## src/rtl/sequence_generator.sv

```systemverilog
// Serial pattern transmitter: sends one of four fixed 5-bit patterns MSB-first,
// repeat_n times, with GAP_BITS filler cycles between repetitions.
module sequence_generator #(
    parameter int GAP_BITS = 2,
    parameter int CNT_W    = 16
) (
    input  logic             clk,
    input  logic             reset,
    input  logic             start,
    input  logic [1:0]       seq_sel,
    input  logic [CNT_W-1:0] repeat_n,
    input  logic             gap_bit,
    output logic             seq_out,
    output logic             seq_valid,
    output logic             busy,
    output logic             done,
    output logic [CNT_W-1:0] sent_count,
    output logic [1:0]       state_o
);

    localparam int GW = (GAP_BITS > 1) ? $clog2(GAP_BITS) : 1;

    typedef enum logic [1:0] {
        IDLE  = 2'd0,
        SHIFT = 2'd1,
        GAP   = 2'd2,
        DONE  = 2'd3
    } state_t;

    state_t           state_q;
    logic [2:0]       idx_q;
    logic [CNT_W-1:0] rep_q;
    logic [GW-1:0]    gap_q;
    logic [1:0]       sel_q;
    logic             gap_bit_q;
    logic [CNT_W-1:0] cnt_q;
    logic             seq_out_q;
    logic             seq_valid_q;
    logic             busy_q;
    logic             done_q;

    function automatic logic [4:0] pattern(input logic [1:0] s);
        case (s)
            2'b00:   return 5'b10111;
            2'b01:   return 5'b01010;
            2'b10:   return 5'b10101;
            default: return 5'b10100;
        endcase
    endfunction

    logic [4:0] pat_new;
    logic [4:0] pat_cur;
    assign pat_new = pattern(seq_sel);
    assign pat_cur = pattern(sel_q);

    // Outputs are registered together with the state they belong to, so each
    // transition also loads the output values of the state being entered.
    always_ff @(posedge clk) begin
        if (reset) begin
            state_q     <= IDLE;
            idx_q       <= 3'd0;
            rep_q       <= '0;
            gap_q       <= '0;
            sel_q       <= 2'b00;
            gap_bit_q   <= 1'b0;
            cnt_q       <= '0;
            seq_out_q   <= 1'b0;
            seq_valid_q <= 1'b0;
            busy_q      <= 1'b0;
            done_q      <= 1'b0;
        end else begin
            done_q <= 1'b0;
            case (state_q)
                IDLE: begin
                    seq_out_q   <= 1'b0;
                    seq_valid_q <= 1'b0;
                    busy_q      <= 1'b0;
                    if (start) begin
                        cnt_q  <= '0;
                        busy_q <= 1'b1;
                        if (repeat_n != '0) begin
                            state_q     <= SHIFT;
                            sel_q       <= seq_sel;
                            rep_q       <= repeat_n;
                            gap_bit_q   <= gap_bit;
                            idx_q       <= 3'd4;
                            seq_out_q   <= pat_new[4];
                            seq_valid_q <= 1'b1;
                        end else begin
                            state_q <= DONE;
                            done_q  <= 1'b1;
                        end
                    end
                end
                SHIFT: begin
                    if (idx_q != 3'd0) begin
                        idx_q     <= idx_q - 3'd1;
                        seq_out_q <= pat_cur[idx_q - 3'd1];
                    end else begin
                        cnt_q <= cnt_q + CNT_W'(1);
                        rep_q <= rep_q - CNT_W'(1);
                        if (rep_q > CNT_W'(1)) begin
                            if (GAP_BITS > 0) begin
                                state_q     <= GAP;
                                gap_q       <= GW'(GAP_BITS - 1);
                                seq_out_q   <= gap_bit_q;
                                seq_valid_q <= 1'b0;
                            end else begin
                                idx_q     <= 3'd4;
                                seq_out_q <= pat_cur[4];
                            end
                        end else begin
                            state_q     <= DONE;
                            done_q      <= 1'b1;
                            seq_out_q   <= 1'b0;
                            seq_valid_q <= 1'b0;
                        end
                    end
                end
                GAP: begin
                    if (gap_q == '0) begin
                        state_q     <= SHIFT;
                        idx_q       <= 3'd4;
                        seq_out_q   <= pat_cur[4];
                        seq_valid_q <= 1'b1;
                    end else begin
                        gap_q <= gap_q - GW'(1);
                    end
                end
                default: begin
                    state_q     <= IDLE;
                    busy_q      <= 1'b0;
                    seq_out_q   <= 1'b0;
                    seq_valid_q <= 1'b0;
                end
            endcase
        end
    end

    assign seq_out    = seq_out_q;
    assign seq_valid  = seq_valid_q;
    assign busy       = busy_q;
    assign done       = done_q;
    assign sent_count = cnt_q;
    assign state_o    = state_q;

endmodule

```

## config.mk

```make
export PLATFORM = ihp-sg13g2
export DESIGN_NAME = sequence_generator
export DESIGN_NICKNAME = d
export VERILOG_FILES = /design/src/rtl/sequence_generator.sv
export SDC_FILE = /design/constraint.sdc
export NUM_CORES = 1
export LEC_CHECK = 0
export BUFFER_PORTS_ARGS = -buffer_cell sg13g2_buf_2
export CAP_MARGIN = 5
export CORE_MARGIN = 20
export CORE_UTILIZATION = 43
export CTS_CLUSTER_SIZE = 4
export DETAILED_ROUTE_END_ITERATION = 8
export PLACE_DENSITY = 0.66
export SYNTH_ARGS = -nofsm -noshare
export SYNTH_HDL_FRONTEND = slang
export SYNTH_SLANG_ARGS = --single-unit
```

## constraint.sdc

```tcl
create_clock -name clk -period 1.3 [get_ports clk]
set_input_delay 0.13 -clock clk [delete_from_list [all_inputs] [get_ports clk]]
set_output_delay 0.13 -clock clk [all_outputs]
set_load 0.02 [all_outputs]
```

## ihp-sg13g2_excerpts/config.mk

```make
# From ihp-sg13g2/config.mk (excerpt)
# A value set with ?= is a default, which the design's own settings replace.
export DONT_USE_CELLS += \
sg13g2_lgcp_1 \
sg13g2_sighold \
sg13g2_slgcp_1 \
sg13g2_dfrbp_2
export IO_PLACER_V ?= Metal2
export IO_PLACER_H ?= Metal3
export MIN_ROUTING_LAYER    ?= Metal2
export MAX_ROUTING_LAYER    ?= Metal5
```

## ihp-sg13g2_excerpts/tech.lef

```lef
# From ihp-sg13g2/lef/sg13g2_tech.lef (excerpt)
LAYER Metal1
  TYPE ROUTING ;
  DIRECTION HORIZONTAL ;
  PITCH 0.42 ;
  WIDTH 0.16 ;
END Metal1
LAYER Metal2
  TYPE ROUTING ;
  DIRECTION VERTICAL ;
  PITCH 0.48 ;
  WIDTH 0.20 ;
END Metal2
LAYER Metal3
  TYPE ROUTING ;
  DIRECTION HORIZONTAL ;
  PITCH 0.42 ;
  WIDTH 0.20 ;
END Metal3
LAYER Metal4
  TYPE ROUTING ;
  DIRECTION VERTICAL ;
  PITCH 0.48 ;
  WIDTH 0.20 ;
END Metal4
LAYER Metal5
  TYPE ROUTING ;
  DIRECTION HORIZONTAL ;
  PITCH 0.42 ;
  WIDTH 0.20 ;
END Metal5
# From ihp-sg13g2/lef/sg13g2_stdcell.lef (excerpt)
SITE CoreSite
  CLASS CORE ;
  SIZE 0.48 BY 3.78 ;
END CoreSite
```

## ihp-sg13g2_excerpts/setRC.tcl

```tcl
# From ihp-sg13g2/setRC.tcl (excerpt)
# Resistance in kohm and capacitance in pF, per um of wire. Final timing uses extracted values instead.
set_layer_rc -layer Metal2 -resistance 2.53519E-03 -capacitance 1.69121E-04
set_layer_rc -layer Metal3 -resistance 1.54329E-03 -capacitance 1.82832E-04
set_layer_rc -layer Metal4 -resistance 6.31424E-04 -capacitance 1.66454E-04
set_layer_rc -layer Metal5 -resistance 6.84051E-04 -capacitance 8.57431E-05
set_wire_rc -signal -resistance 2.07259E-03 -capacitance 1.73072E-04
set_wire_rc -clock -resistance 2.48603E-03 -capacitance 1.44812E-04
```

## ihp-sg13g2_excerpts/cells.lib

```liberty
/* Parts of the Liberty data used for synthesis and timing (excerpt, values as in the source). It
   holds, for a selection of cell families, the type with the most instances after synthesis (run
   1). Some cells of the worst setup path after layout (run 1) are included. Some of that path's
   arcs have their delay table, in full. Where several tables fit an arc's edges, the slowest sets
   its delay; tables that set no delay on this path are left out. Other cells, attributes and tables
   are omitted. */
/* ihp-sg13g2/lib/sg13g2_stdcell_typ_1p20V_25C.lib */
library (sg13g2_stdcell_typ_1p20V_25C) {
  delay_model : table_lookup;
  capacitive_load_unit (1,pf);
  leakage_power_unit : "1pW";
  time_unit : "1ns";
  voltage_unit : "1V";
  nom_temperature : 25;
  nom_voltage : 1.2;
  operating_conditions (sg13g2_stdcell_typ_1p20V_25C) {
    process : 1;
    temperature : 25;
    voltage : 1.2;
  }
  lu_table_template (TIMING_DELAY_7x7ds1) {
    variable_1 : input_net_transition;
    variable_2 : total_output_net_capacitance;
  }
  cell (sg13g2_a21oi_1) {
    area : 9.072;
    cell_leakage_power : 114.477;
    pin (Y) {
      direction : "output";
      function : "!((A1*A2)+B1)";
    }
    pin (A1) {
      direction : "input";
      capacitance : 0.00301392;
    }
    pin (A2) {
      direction : "input";
      capacitance : 0.00304949;
    }
    pin (B1) {
      direction : "input";
      capacitance : 0.00287829;
    }
  }
  cell (sg13g2_a221oi_1) {
    area : 14.5152;
    pin (Y) {
      direction : "output";
      function : "!((A1*A2)+(B1*B2)+C1)";
      timing () {
        related_pin : "A1";
        timing_sense : negative_unate;
        timing_type : combinational;
        when : "(A2 * B1 * !B2 * !C1)";
        cell_rise (TIMING_DELAY_7x7ds1) {
          index_1 ("0.0186, 0.0966, 0.174, 0.3294, 0.6408, 1.263, 2.5074");
          index_2 ("0.001, 0.0234, 0.039, 0.0648, 0.108, 0.18, 0.3");
          values ( \
            "0.10679, 0.30735, 0.444921, 0.671691, 1.05128, 1.68375, 2.7378", \
            "0.135137, 0.3378, 0.475713, 0.703604, 1.08316, 1.71695, 2.77014", \
            "0.154811, 0.360753, 0.498959, 0.72667, 1.1073, 1.73988, 2.79421", \
            "0.183059, 0.401952, 0.541986, 0.770378, 1.15091, 1.784, 2.83895", \
            "0.219355, 0.471195, 0.61993, 0.854234, 1.2376, 1.87153, 2.92674", \
            "0.256057, 0.574737, 0.74316, 0.998888, 1.39894, 2.04265, 3.09675", \
            "0.29415, 0.717137, 0.92849, 1.22462, 1.67253, 2.3567, 3.43885" \
          );
        }
      }
    }
    pin (A1) {
      direction : "input";
      capacitance : 0.00296655;
    }
    pin (A2) {
      direction : "input";
      capacitance : 0.00300247;
    }
    pin (B1) {
      direction : "input";
      capacitance : 0.00292453;
    }
    pin (B2) {
      direction : "input";
      capacitance : 0.00302059;
    }
    pin (C1) {
      direction : "input";
      capacitance : 0.0028559;
    }
  }
  cell (sg13g2_buf_8) {
    area : 23.5872;
    pin (X) {
      direction : "output";
      function : "A";
      timing () {
        related_pin : "A";
        timing_sense : positive_unate;
        timing_type : combinational;
        cell_rise (TIMING_DELAY_7x7ds1) {
          index_1 ("0.0186, 0.0966, 0.174, 0.3294, 0.6408, 1.263, 2.5074");
          index_2 ("0.001, 0.1872, 0.312, 0.5184, 0.864, 1.44, 2.4");
          values ( \
            "0.0558704, 0.128711, 0.172578, 0.244419, 0.365035, 0.565099, 0.898737", \
            "0.0936785, 0.167695, 0.211413, 0.283443, 0.403843, 0.604508, 0.938082", \
            "0.118276, 0.194256, 0.23788, 0.309986, 0.430223, 0.630608, 0.964049", \
            "0.153844, 0.234287, 0.277558, 0.348997, 0.468887, 0.668695, 1.00243", \
            "0.202884, 0.292883, 0.335451, 0.406911, 0.526009, 0.725633, 1.05896", \
            "0.269509, 0.377137, 0.419155, 0.489546, 0.608051, 0.806617, 1.13888", \
            "0.359444, 0.487487, 0.536873, 0.606497, 0.725066, 0.923544, 1.25452" \
          );
        }
      }
    }
    pin (A) {
      direction : "input";
      capacitance : 0.00856578;
    }
  }
  cell (sg13g2_dfrbpq_1) {
    area : 48.9888;
    cell_leakage_power : 510.516;
    pin (Q) {
      direction : "output";
      function : "IQ";
    }
    pin (CLK) {
      direction : "input";
      capacitance : 0.00276968;
    }
    pin (D) {
      direction : "input";
      capacitance : 0.00141962;
    }
    pin (RESET_B) {
      direction : "input";
      capacitance : 0.00508666;
    }
    ff (IQ,IQN) {
      clear : "RESET_B'";
      clocked_on : "CLK";
      next_state : "D";
    }
  }
  cell (sg13g2_o21ai_1) {
    area : 9.072;
    cell_leakage_power : 126.64;
    pin (Y) {
      direction : "output";
      function : "!((A1+A2)*B1)";
      timing () {
        related_pin : "B1";
        timing_sense : negative_unate;
        timing_type : combinational;
        when : "(!A1 * A2)";
        cell_fall (TIMING_DELAY_7x7ds1) {
          index_1 ("0.0186, 0.0966, 0.174, 0.3294, 0.6408, 1.263, 2.5074");
          index_2 ("0.001, 0.0234, 0.039, 0.0648, 0.108, 0.18, 0.3");
          values ( \
            "0.0305325, 0.125421, 0.189685, 0.295857, 0.473533, 0.769475, 1.2627", \
            "0.0513187, 0.164905, 0.230136, 0.336448, 0.514298, 0.81075, 1.30396", \
            "0.0623565, 0.198658, 0.268314, 0.376429, 0.554242, 0.850408, 1.34397", \
            "0.0764785, 0.250706, 0.332275, 0.450627, 0.633447, 0.929889, 1.42266", \
            "0.0946925, 0.325776, 0.429484, 0.57201, 0.778373, 1.08925, 1.58432", \
            "0.116567, 0.429012, 0.565673, 0.750947, 1.00547, 1.36629, 1.89842", \
            "0.139551, 0.558188, 0.747135, 0.995308, 1.33004, 1.78661, 2.42144" \
          );
        }
      }
    }
    pin (A1) {
      direction : "input";
      capacitance : 0.00337155;
    }
    pin (A2) {
      direction : "input";
      capacitance : 0.0033406;
    }
    pin (B1) {
      direction : "input";
      capacitance : 0.00320963;
    }
  }
}
```

* Cells and area after synthesis (run 1), for the excerpt's cell types
Cells by type:
- dfrbpq_1 | count 45, total area 2204.5 um^2
- o21ai_1 | count 34, total area 308.4 um^2
- a21oi_1 | count 33, total area 299.4 um^2
- a221oi_1 | count 7, total area 101.6 um^2
- buf_8 | count 1, total area 23.6 um^2
- other types (27) | count 220, total area 2048.4 um^2
- total | count 340, total area 4985.9 um^2

* Worst setup path after layout (run 1), arc by arc
With extracted wires. A load is pins plus wire; the timer also models wire resistance, so a delay can differ from the table's value at that load.
Start of the path: path kind reg2reg, launch clock arrival 0.2264 ns
Arcs:
- dfrbpq_1 | timing arc CLK -> Q, edges rise -> fall, wire delay to the input 0.0000 ns, input transition 0.0434 ns, fanout 2, output load 0.0124 pF, arc delay 0.1940 ns, arrival at the output 0.4204 ns
- nor3_2 | timing arc B -> Y, edges fall -> rise, wire delay to the input 0.0002 ns, input transition 0.0464 ns, fanout 3, output load 0.0162 pF, arc delay 0.1419 ns, arrival at the output 0.5625 ns
- nand2_2 | timing arc B -> Y, edges rise -> fall, wire delay to the input 0.0001 ns, input transition 0.1338 ns, fanout 2, output load 0.0077 pF, arc delay 0.0815 ns, arrival at the output 0.6442 ns
- a221oi_1 | timing arc A1 -> Y, edges fall -> rise, wire delay to the input 0.0001 ns, input transition 0.0462 ns, fanout 1, output load 0.0098 pF, arc delay 0.1957 ns, arrival at the output 0.8400 ns
- buf_8 | timing arc A -> X, edges rise -> rise, wire delay to the input 0.0001 ns, input transition 0.1841 ns, fanout 8, output load 0.0341 pF, arc delay 0.1340 ns, arrival at the output 0.9740 ns
- buf_1 | timing arc A -> X, edges rise -> rise, wire delay to the input 0.0007 ns, input transition 0.0369 ns, fanout 5, output load 0.0222 pF, arc delay 0.1195 ns, arrival at the output 1.0942 ns
- o21ai_1 | timing arc B1 -> Y, edges rise -> fall, wire delay to the input 0.0003 ns, input transition 0.0975 ns, fanout 1, output load 0.0039 pF, arc delay 0.0662 ns, arrival at the output 1.1607 ns
- a221oi_1 | timing arc A2 -> Y, edges fall -> rise, wire delay to the input 0.0000 ns, input transition 0.0479 ns, fanout 1, output load 0.0030 pF, arc delay 0.1481 ns, arrival at the output 1.3088 ns
At the end point: arrival 1.3089 ns, required time 1.3883 ns, path slack 0.0794 ns

==> results of run 1 <==
## timing repair
item | 4_1_cts | 5_1_grt
hold buffers | 0 | 0
setup buffers | 0 | 1
endpoints found under the hold margin | 0 | 0
endpoints found under the setup margin | 0 | 7
resized for setup | 0 | 2
## cells in the mapped netlist (4+ instances only)
cell type | count | area share
nor3_1 | 17 | 0.031
nand2_1 | 29 | 0.042
nor4_1 | 11 | 0.024
nand4_1 | 7 | 0.015
nand3_1 | 10 | 0.018
and2_1 | 13 | 0.024
a21o_1 | 16 | 0.041
o21ai_1 | 34 | 0.062
a221oi_1 | 7 | 0.020
buf_1 | 16 | 0.023
buf_2 | 4 | 0.0073
dfrbpq_1 | 45 | 0.44
xnor2_1 | 11 | 0.032
a21oi_1 | 33 | 0.060
nand2b_1 | 13 | 0.024
inv_1 | 28 | 0.031
nor2_1 | 21 | 0.031
mux2_1 | 4 | 0.015
or3_1 | 4 | 0.010
## sequential cells by signal (all words and copies together) (netlist names)
name	count
busy	1
done	1
gap_bit_q	1
gap_q	1
idx_q	3
rep_q	16
sel_q	2
sent_count	16
seq_out	1
seq_valid	1
state_o	2
## final cells by class
cell class | count | area [sq um] | share of cell area
Multi-Input combinational cell | 244 | 2430 | 0.398
Clock inverter | 3 | 16.3 | 0.00267
Sequential cell | 45 | 2210 | 0.361
Inverter | 28 | 152 | 0.0250
Clock buffer | 9 | 131 | 0.0214
Timing Repair Buffer | 99 | 842 | 0.138
Tie cell | 45 | 327 | 0.0535
## worst max-delay path: stages, from the launching register on
cell and delay (ns):
dfrbpq_1 0.19, nor3_2 0.14, nand2_2 0.08, a221oi_1 0.20, buf_8 0.13, buf_1 0.12
o21ai_1 0.07, a221oi_1 0.15
## worst paths after layout
check                                        endpoint  slack [ns]  cells past startpoint
worst min-delay path                busy$_SDFFE_PP0N_        0.04                      2
worst max-delay path            rep_q[0]$_SDFFE_PP0P_        0.08                      7
worst min register to register   seq_out$_SDFFE_PP0P_        0.31                      2
worst max register to register  rep_q[0]$_SDFFE_PP0P_        0.08                      7
## stage by stage
stage / hold WS (ns) / setup WS (ns) / instance area (sq um)
CTS: 0.0371 / 0.0342 / 6090
global route: 0.0340 / 0.00282 / 6110
global placement: 0.282 / -0.00130 / 5950
finish: 0.0420 / 0.0795 / 6110
floorplan: 0.236 / 0.113 / 5310
detailed placement: 0.284 / -0.0364 / 5950
## power by group through the flow
stage	Combinational, mW	Clock (mW)	Sequential, mW
after detailed placement	1.15	0	2.22
after global placement	1.14	0	2.22
after CTS	1.16	0.598	2.20
after global routing	1.29	0.650	2.21
after floorplan	0.772	0	2.22
final	1.17	0.577	2.20
## cells by family after synthesis
logic type	count (synthesis)
buffers and inverters	50
and+or+nand+nor	138
other	1
DFF	45
muxes	4
AOI/OAI and AO/OA	91
xor gates and xnor gates	11
## layer usage
layer	global-route usage	up-vias
Metal1	-	1436
Metal2	0.153	1136
Metal3	0.0959	33
Metal4	0	0
Metal5	0	-
==> impl_metrics.toml, run 1 <==
[outcome]
status = "finished, final reports clean"

[grt]
overflow = 0
grt_antenna_before_repair = 0
grt_start_max_net_pins = 9
grt_use_total = 0.0604
grt_pass1_vias = 2621
grt_pass1_wl_microns = 15300

[worst_setup_path]
crit_required_ns = 1.39
end_kind = "flip-flop"
crit_start = "idx_q[1]$_SDFFE_PP0P_"
path_max_fanout = 8
r2r_start = "idx_q[1]$_SDFFE_PP0P_"
arrival_ns = 1.31
critPathLaunchType = "flip-flop"
critPathKind = "flip-flop to flip-flop"

[power]
power_leakage_nw = 324
power_density_nw_per_um2 = 645
irDropWorstVdd_mv = 9.79
switching_share = 0.273
seqPwrFrac = 0.558
power_frac_comb = 0.296
p_clk_frac = 0.147
switchingPower_mw = 1.07
power_mw = 3.94
intPower_mw = 2.86

[synthesis]
synth_flop_cell = "dfrbpq_1"
netlist_area_sq_um = 4990
avgSynthCellArea_sq_um = 14.7
synth_comb_area_leader = "simple AND/OR/NAND/NOR gates"
yosys_warnings = 1
synth-simple-area-share = 0.256
synth_xor_area_frac = 0.0320
synthCells = 340
synth-seq-area-share = 0.442
synthMuxAreaShare = 0.0146
synth_cell_type_count = 32
ys_seq_elements = 45
synth_compound_area_frac = 0.185

[placement]
place.gp.congestion = 0.523
dp_cells = 460
port_buffers = 43
dpl.hpwl_microns = 7610

[route]
wl_metal3_microns = 4080
highest_layer = "Metal4"
drt-metal2-wl_microns = 5340
final_antenna_net_count = 0
routed-wl-metal4_microns = 124
routed_wl_microns = 9540
wl_per_cell_microns = 20.2
vias = 2605
first_pass_iters = 4
routed_via_density = 5.51
drcViolationCount = 0
first_iter_violations = 151

[floorplan]
die_x_microns = 148
initial_core_util = 0.454
dieHeight_microns = 148
die_area_sq_um = 21800
row_count = 27
coreArea_sq_um = 11000
top_level_ports = 44
taps = 0

[sta]
finalCriticalPeriod_ns = 1.22
setup_tns_ns = 0
drv_fanout = 0
clock.fmax_mhz = 819
tightest_slew_ns = 0.264
clock_skew_ns = 0.00782
slew_viol_final = 0
timing.slew.headroom = 0.895
rsz0062_at_grt = "false"
finalHoldViolations = 0
setup_violations = 0
period_share = 0.939

[clock_tree]
h-tree-depth = 3
clk_latency_ns = 0.23
clk_root_buffer_cell = "buf_4"
cts_tree = "built"
numCtsBuffers = 9
clk_pin_slew_ns = 0.05
clk_path_buf_depth = 2
cts.sinks = 45

[cells_and_area]
mostFrequentLayoutCells = "51 x buf_2, 45 x tiehi, 45 x buf_1"
fin_nets = 494
final_layout_size_suffix_gt1_frac = 0.146
stdcell_count = 473
n_fill_cell = 647
layout_commonest_cell = "buf_2"
n_antenna_cell = 0
area_growth_pct = 22.5
final_util = 0.556

[min_path]
hp-class = "input port to flip-flop"
hp-start = "reset"

[job]
max_cap_violations = 0
No activity file was read; power rests on OpenSTA's default activity.
==> inputs of run 2 (changes only) <==
- BUFFER_PORTS_ARGS: -buffer_cell sg13g2_buf_2 -> -buffer_cell sg13g2_buf_1
- CTS_CLUSTER_SIZE: 4 -> unset
==> impl_metrics.toml, run 2 (same netlist as run 1, synthesis figures left out) <==
[outcome]
status = "finished, final reports clean"

[route]
vias = 2695
first_iter_violations = 186
final_antenna_net_count = 0
first_pass_iters = 4
routed_via_density = 5.60
routed_wl_microns = 9750
wl_per_cell_microns = 20.3
drcViolationCount = 0

[grt]
grt_pass1_wl_microns = 15700
overflow = 0
grt_start_max_net_pins = 9
grt_pass1_vias = 2732
grt_antenna_before_repair = 0
grt_use_total = 0.0618

[sta]
drv_fanout = 0
timing.slew.headroom = 0.868
finalCriticalPeriod_ns = 1.18
slew_viol_final = 0
clock_skew_ns = 0.00626
period_share = 0.911
finalHoldViolations = 0
setup_violations = 0
clock.fmax_mhz = 845
setup_tns_ns = 0
rsz0062_at_grt = "false"
tightest_slew_ns = 0.331
setup_ws_ns = 0.116

[floorplan]
row_count = 27
dieHeight_microns = 148
die_area_sq_um = 21800
coreArea_sq_um = 11000
taps = 0
die_x_microns = 148
top_level_ports = 44
initial_core_util = 0.454

[worst_setup_path]
end_kind = "flip-flop"
r2r_start = "rep_q[0]$_SDFFE_PP0P_"
critPathLaunchType = "flip-flop"
path_max_fanout = 5
critPathKind = "flip-flop to flip-flop"
r2r_end = "rep_q[15]$_SDFFE_PP0P_"
arrival_ns = 1.29
crit_required_ns = 1.40
r2r_slack_ns = 0.12
reg2reg_depth = 7

[clock_tree]
clk_path_buf_depth = 2
clk_latency_ns = 0.23
cts.sinks = 45
clk_pin_slew_ns = 0.05
clk_root_buffer_cell = "buf_4"
hold_buffers = 0
numCtsBuffers = 9
h-tree-depth = 3
cts_tree = "built"

[min_path]
min_to = "gap_bit_q$_SDFFE_PP0P_"
min_path_cells = 3
hp-class = "input port to flip-flop"
hp-start = "gap_bit"

[placement]
dp_slack_ns = -0.126
dpl.hpwl_microns = 7830
port_buffers = 43
place.gp.congestion = 0.524

[cells_and_area]
area_growth_pct = 22.0
fin_nets = 502
layout_commonest_cell = "buf_1"
n_fill_cell = 664
mostFrequentLayoutCells = "99 x buf_1, 45 x tiehi, 43 x dfrbpq_1"
n_antenna_cell = 0
final_layout_size_suffix_gt1_frac = 0.0499

[power]
power_density_nw_per_um2 = 647
power_leakage_nw = 320
irDropWorstVdd_mv = 9.73

[job]
max_cap_violations = 0
==> run 2: power by group <==
group          total (mW)  switching [mW]  internal, mW
Clock               0.573           0.311         0.262
Combinational        1.17           0.683         0.482
Sequential           2.20          0.0920          2.11
==> run 2: per-stage QoR <==
| stage | utilization | hold WS (ns) | cell area (sq um) | total power, mW | instances |
|---|---|---|---|---|---|
| CTS | 0.552 | 0.0618 | 6050 | 3.94 | 478 |
| detailed placement | 0.537 | 0.294 | 5890 | 3.36 | 464 |
| global route | 0.554 | 0.0585 | 6080 | 4.16 | 481 |
| finish | 0.554 | 0.0723 | 6080 | 3.94 | 481 |
| floorplan | - | 0.236 | 5310 | 2.99 | 384 |
| global placement | 0.537 | 0.289 | 5890 | 3.34 | 464 |
==> run 2: worst max-delay path by stage <==
stage,startpoint,end,slack [ns],depth (start not counted)
detailed placement,repeat_n[3],rep_q[10]$_SDFFE_PP0P_,-0.13,8
global placement,repeat_n[6],rep_q[9]$_SDFFE_PP0P_,-0.05,8
floorplan,state_o[0]$_SDFFE_PP0P_,rep_q[14]$_SDFFE_PP0P_,0.11,7
finish,rep_q[0]$_SDFFE_PP0P_,rep_q[15]$_SDFFE_PP0P_,0.12,7
global route,idx_q[2]$_SDFFE_PP0P_,sent_count[2]$_SDFFE_PP0P_,0.01,8
CTS,idx_q[2]$_SDFFE_PP0P_,sent_count[4]$_SDFFE_PP0P_,0.04,7
==> run 2: worst max-delay path, cell delays in order (launching register included) <==
cell	delay, ns
dfrbpq_1	0.22
nor4_2	0.23
buf_1	0.14
nand4_1	0.10
buf_1	0.12
o21ai_1	0.09
a21o_1	0.12
a21oi_1	0.05
==> run 2: timing repair <==
action	4_1_cts	5_1_grt
setup buffers	2	3
pin swaps	0	2
endpoints found under the setup margin	2	12
resized for setup	0	4
endpoints found under the hold margin	0	0
==> run 2: metal layers <==
layer / global-route usage / vias to the layer above / wire, microns
Metal1: - / 1449 / -
Metal2: 0.157 / 1174 / 5170
Metal3: 0.0967 / 72 / 4190
Metal4: 0.000855 / 0 / 392
Metal5: 0 / - / 0
==> run 2: cell type report <==
class                           instances  area, sq um  area share
Sequential cell                        45         2210       0.363
Clock inverter                          3         16.3     0.00268
Clock buffer                            9          131      0.0215
Inverter                               28          152      0.0251
Multi-Input combinational cell        244         2430       0.400
Tie cell                               45          327      0.0537
Timing Repair Buffer                  107          816       0.134
==> inputs of run 3 (changes only) <==
- CORE_UTILIZATION: 43 -> 40
- PLACE_DENSITY: 0.66 -> 0.62
==> impl_metrics.toml, run 3 (same netlist as run 1, synthesis figures left out) <==
[worst_setup_path]
crit_path_top_delay_cell = "and4_1"
critPathKind = "flip-flop to flip-flop"
crit_required_ns = 1.41
max_stage_delay_ns = 0.22
crit_family = "simple AND/OR/NAND/NOR gates"
worstSetupPathDepth = 6
reg2reg_depth = 6
critPathLaunchType = "flip-flop"
path_max_fanout = 4
arrival_ns = 1.35
end_kind = "flip-flop"
cp_num_buf_inv = 1
path_cells = "nor3_2 > buf_2 > a21o_1 > and4_1 > nand3_1 > mux2_1"

[sta]
tightest_slew_ns = 0.329
timing.slew.headroom = 0.869
drv_fanout = 0
slew_viol_final = 0
clock_skew_ns = 0.00563
hold_ws_ns = 0.0722
clock.fmax_mhz = 810
rsz0062_at_grt = "true"
finalCriticalPeriod_ns = 1.23
setup_ws_ns = 0.0660
period_share = 0.949
finalHoldViolations = 0
setup_violations = 0

[grt]
grt_pass1_wl_microns = 15600
overflow = 0
grt_use_total = 0.0576
grt_start_max_net_pins = 9
grt_pass1_vias = 2687
grt_antenna_before_repair = 0

[cells_and_area]
n_antenna_cell = 0
n_fill_cell = 724
ff_latch_area_sq_um = 2210
layout_commonest_cell = "buf_1"
stdcell_count = 474
mostFrequentLayoutCells = "85 x buf_1, 45 x tiehi, 42 x dfrbpq_1"
multi_input_area_sq_um = 2440
fin_nets = 495
design_area_sq_um = 6100
area_growth_pct = 22.4
final_layout_size_suffix_gt1_frac = 0.0717

[clock_tree]
h-tree-depth = 3
clk_root_buffer_cell = "buf_4"
hold_buffers = 0
clk_latency_ns = 0.23
numCtsBuffers = 9
cts_tree = "built"
clk_path_buf_depth = 2
clk_pin_slew_ns = 0.05
cts.sinks = 45

[power]
irDropWorstVdd_mv = 13.0
power_density_nw_per_um2 = 648
power_leakage_nw = 371
power_mw = 3.95

[min_path]
hp-class = "input port to flip-flop"
min_path_cells = 3

[placement]
place_area_sq_um = 5900
place.gp.congestion = 0.518
port_buffers = 43
dpl.hpwl_microns = 7660
dp_slack_ns = -0.0476
dp_cells = 458

[job]
max_cap_violations = 0

[floorplan]
die_x_microns = 152
top_level_ports = 44
initial_core_util = 0.423
row_count = 28
die_area_sq_um = 23000
coreArea_sq_um = 11800
dieHeight_microns = 152
taps = 0

[route]
routed-wl-metal4_microns = 199
drt-metal2-wl_microns = 5050
final_antenna_net_count = 0
drcViolationCount = 0
routed_via_density = 5.52
first_iter_violations = 143
first_pass_iters = 4
wl_metal3_microns = 4220
wl_per_cell_microns = 20.0
routed_wl_microns = 9480
vias = 2615

[outcome]
status = "finished, final reports clean"
run 3: routing by layer:
metal   global-route usage  up-vias  share of wire
Metal2               0.142     1130           0.53
Metal3              0.0940       45           0.45
Metal1                   -     1438              -
Metal5                   0        -         0.0014
Metal4                   0        2          0.021
run 3: final timing paths:
kind,endpoint,from,slack (ns)
setup reg to reg,sent_count[8]$_SDFFE_PP0P_,idx_q[0]$_SDFFE_PP0P_,0.07
hold / removal,gap_bit_q$_SDFFE_PP0P_,gap_bit,0.07
hold reg to reg,seq_valid$_SDFFE_PP0P_,seq_valid$_SDFFE_PP0P_,0.30
setup / recovery,sent_count[8]$_SDFFE_PP0P_,idx_q[0]$_SDFFE_PP0P_,0.07
run 3: what timing repair did:
item,4_1_cts,5_1_grt
setup buffers,0,5
setup endpoints to repair,0,22
gates resized for setup,0,8
run 3: metrics by stage:
| stage | util | setup TNS [ns] |
|---|---|---|
| after floorplan | - | 0 |
| after global placement | 0.501 | -0.0128 |
| after detailed placement | 0.501 | -0.531 |
| after CTS | 0.513 | 0 |
| after global routing | 0.518 | -0.0495 |
| final | 0.518 | 0 |
run 3: worst min-delay path, cell delays in order:
cell and delay [ns]:
buf_1 0.05, nand2_1 0.03, a21oi_1 0.05
run 3: area by class of cell:
cell class | count | share of cell area
inverters | 28 | 0.0250
clock inverters | 3 | 0.00268
multi-input cells | 244 | 0.401
flip-flops and latches | 45 | 0.362
clock buffers | 9 | 0.0214
tie cells | 45 | 0.0535
repair buffers | 100 | 0.135
run 3: power by group:
part,internal (mW),switching [mW],total (mW)
registers,2.11,0.0953,2.20
clock network,0.261,0.301,0.563
logic,0.511,0.678,1.19
total,2.88,1.07,3.95
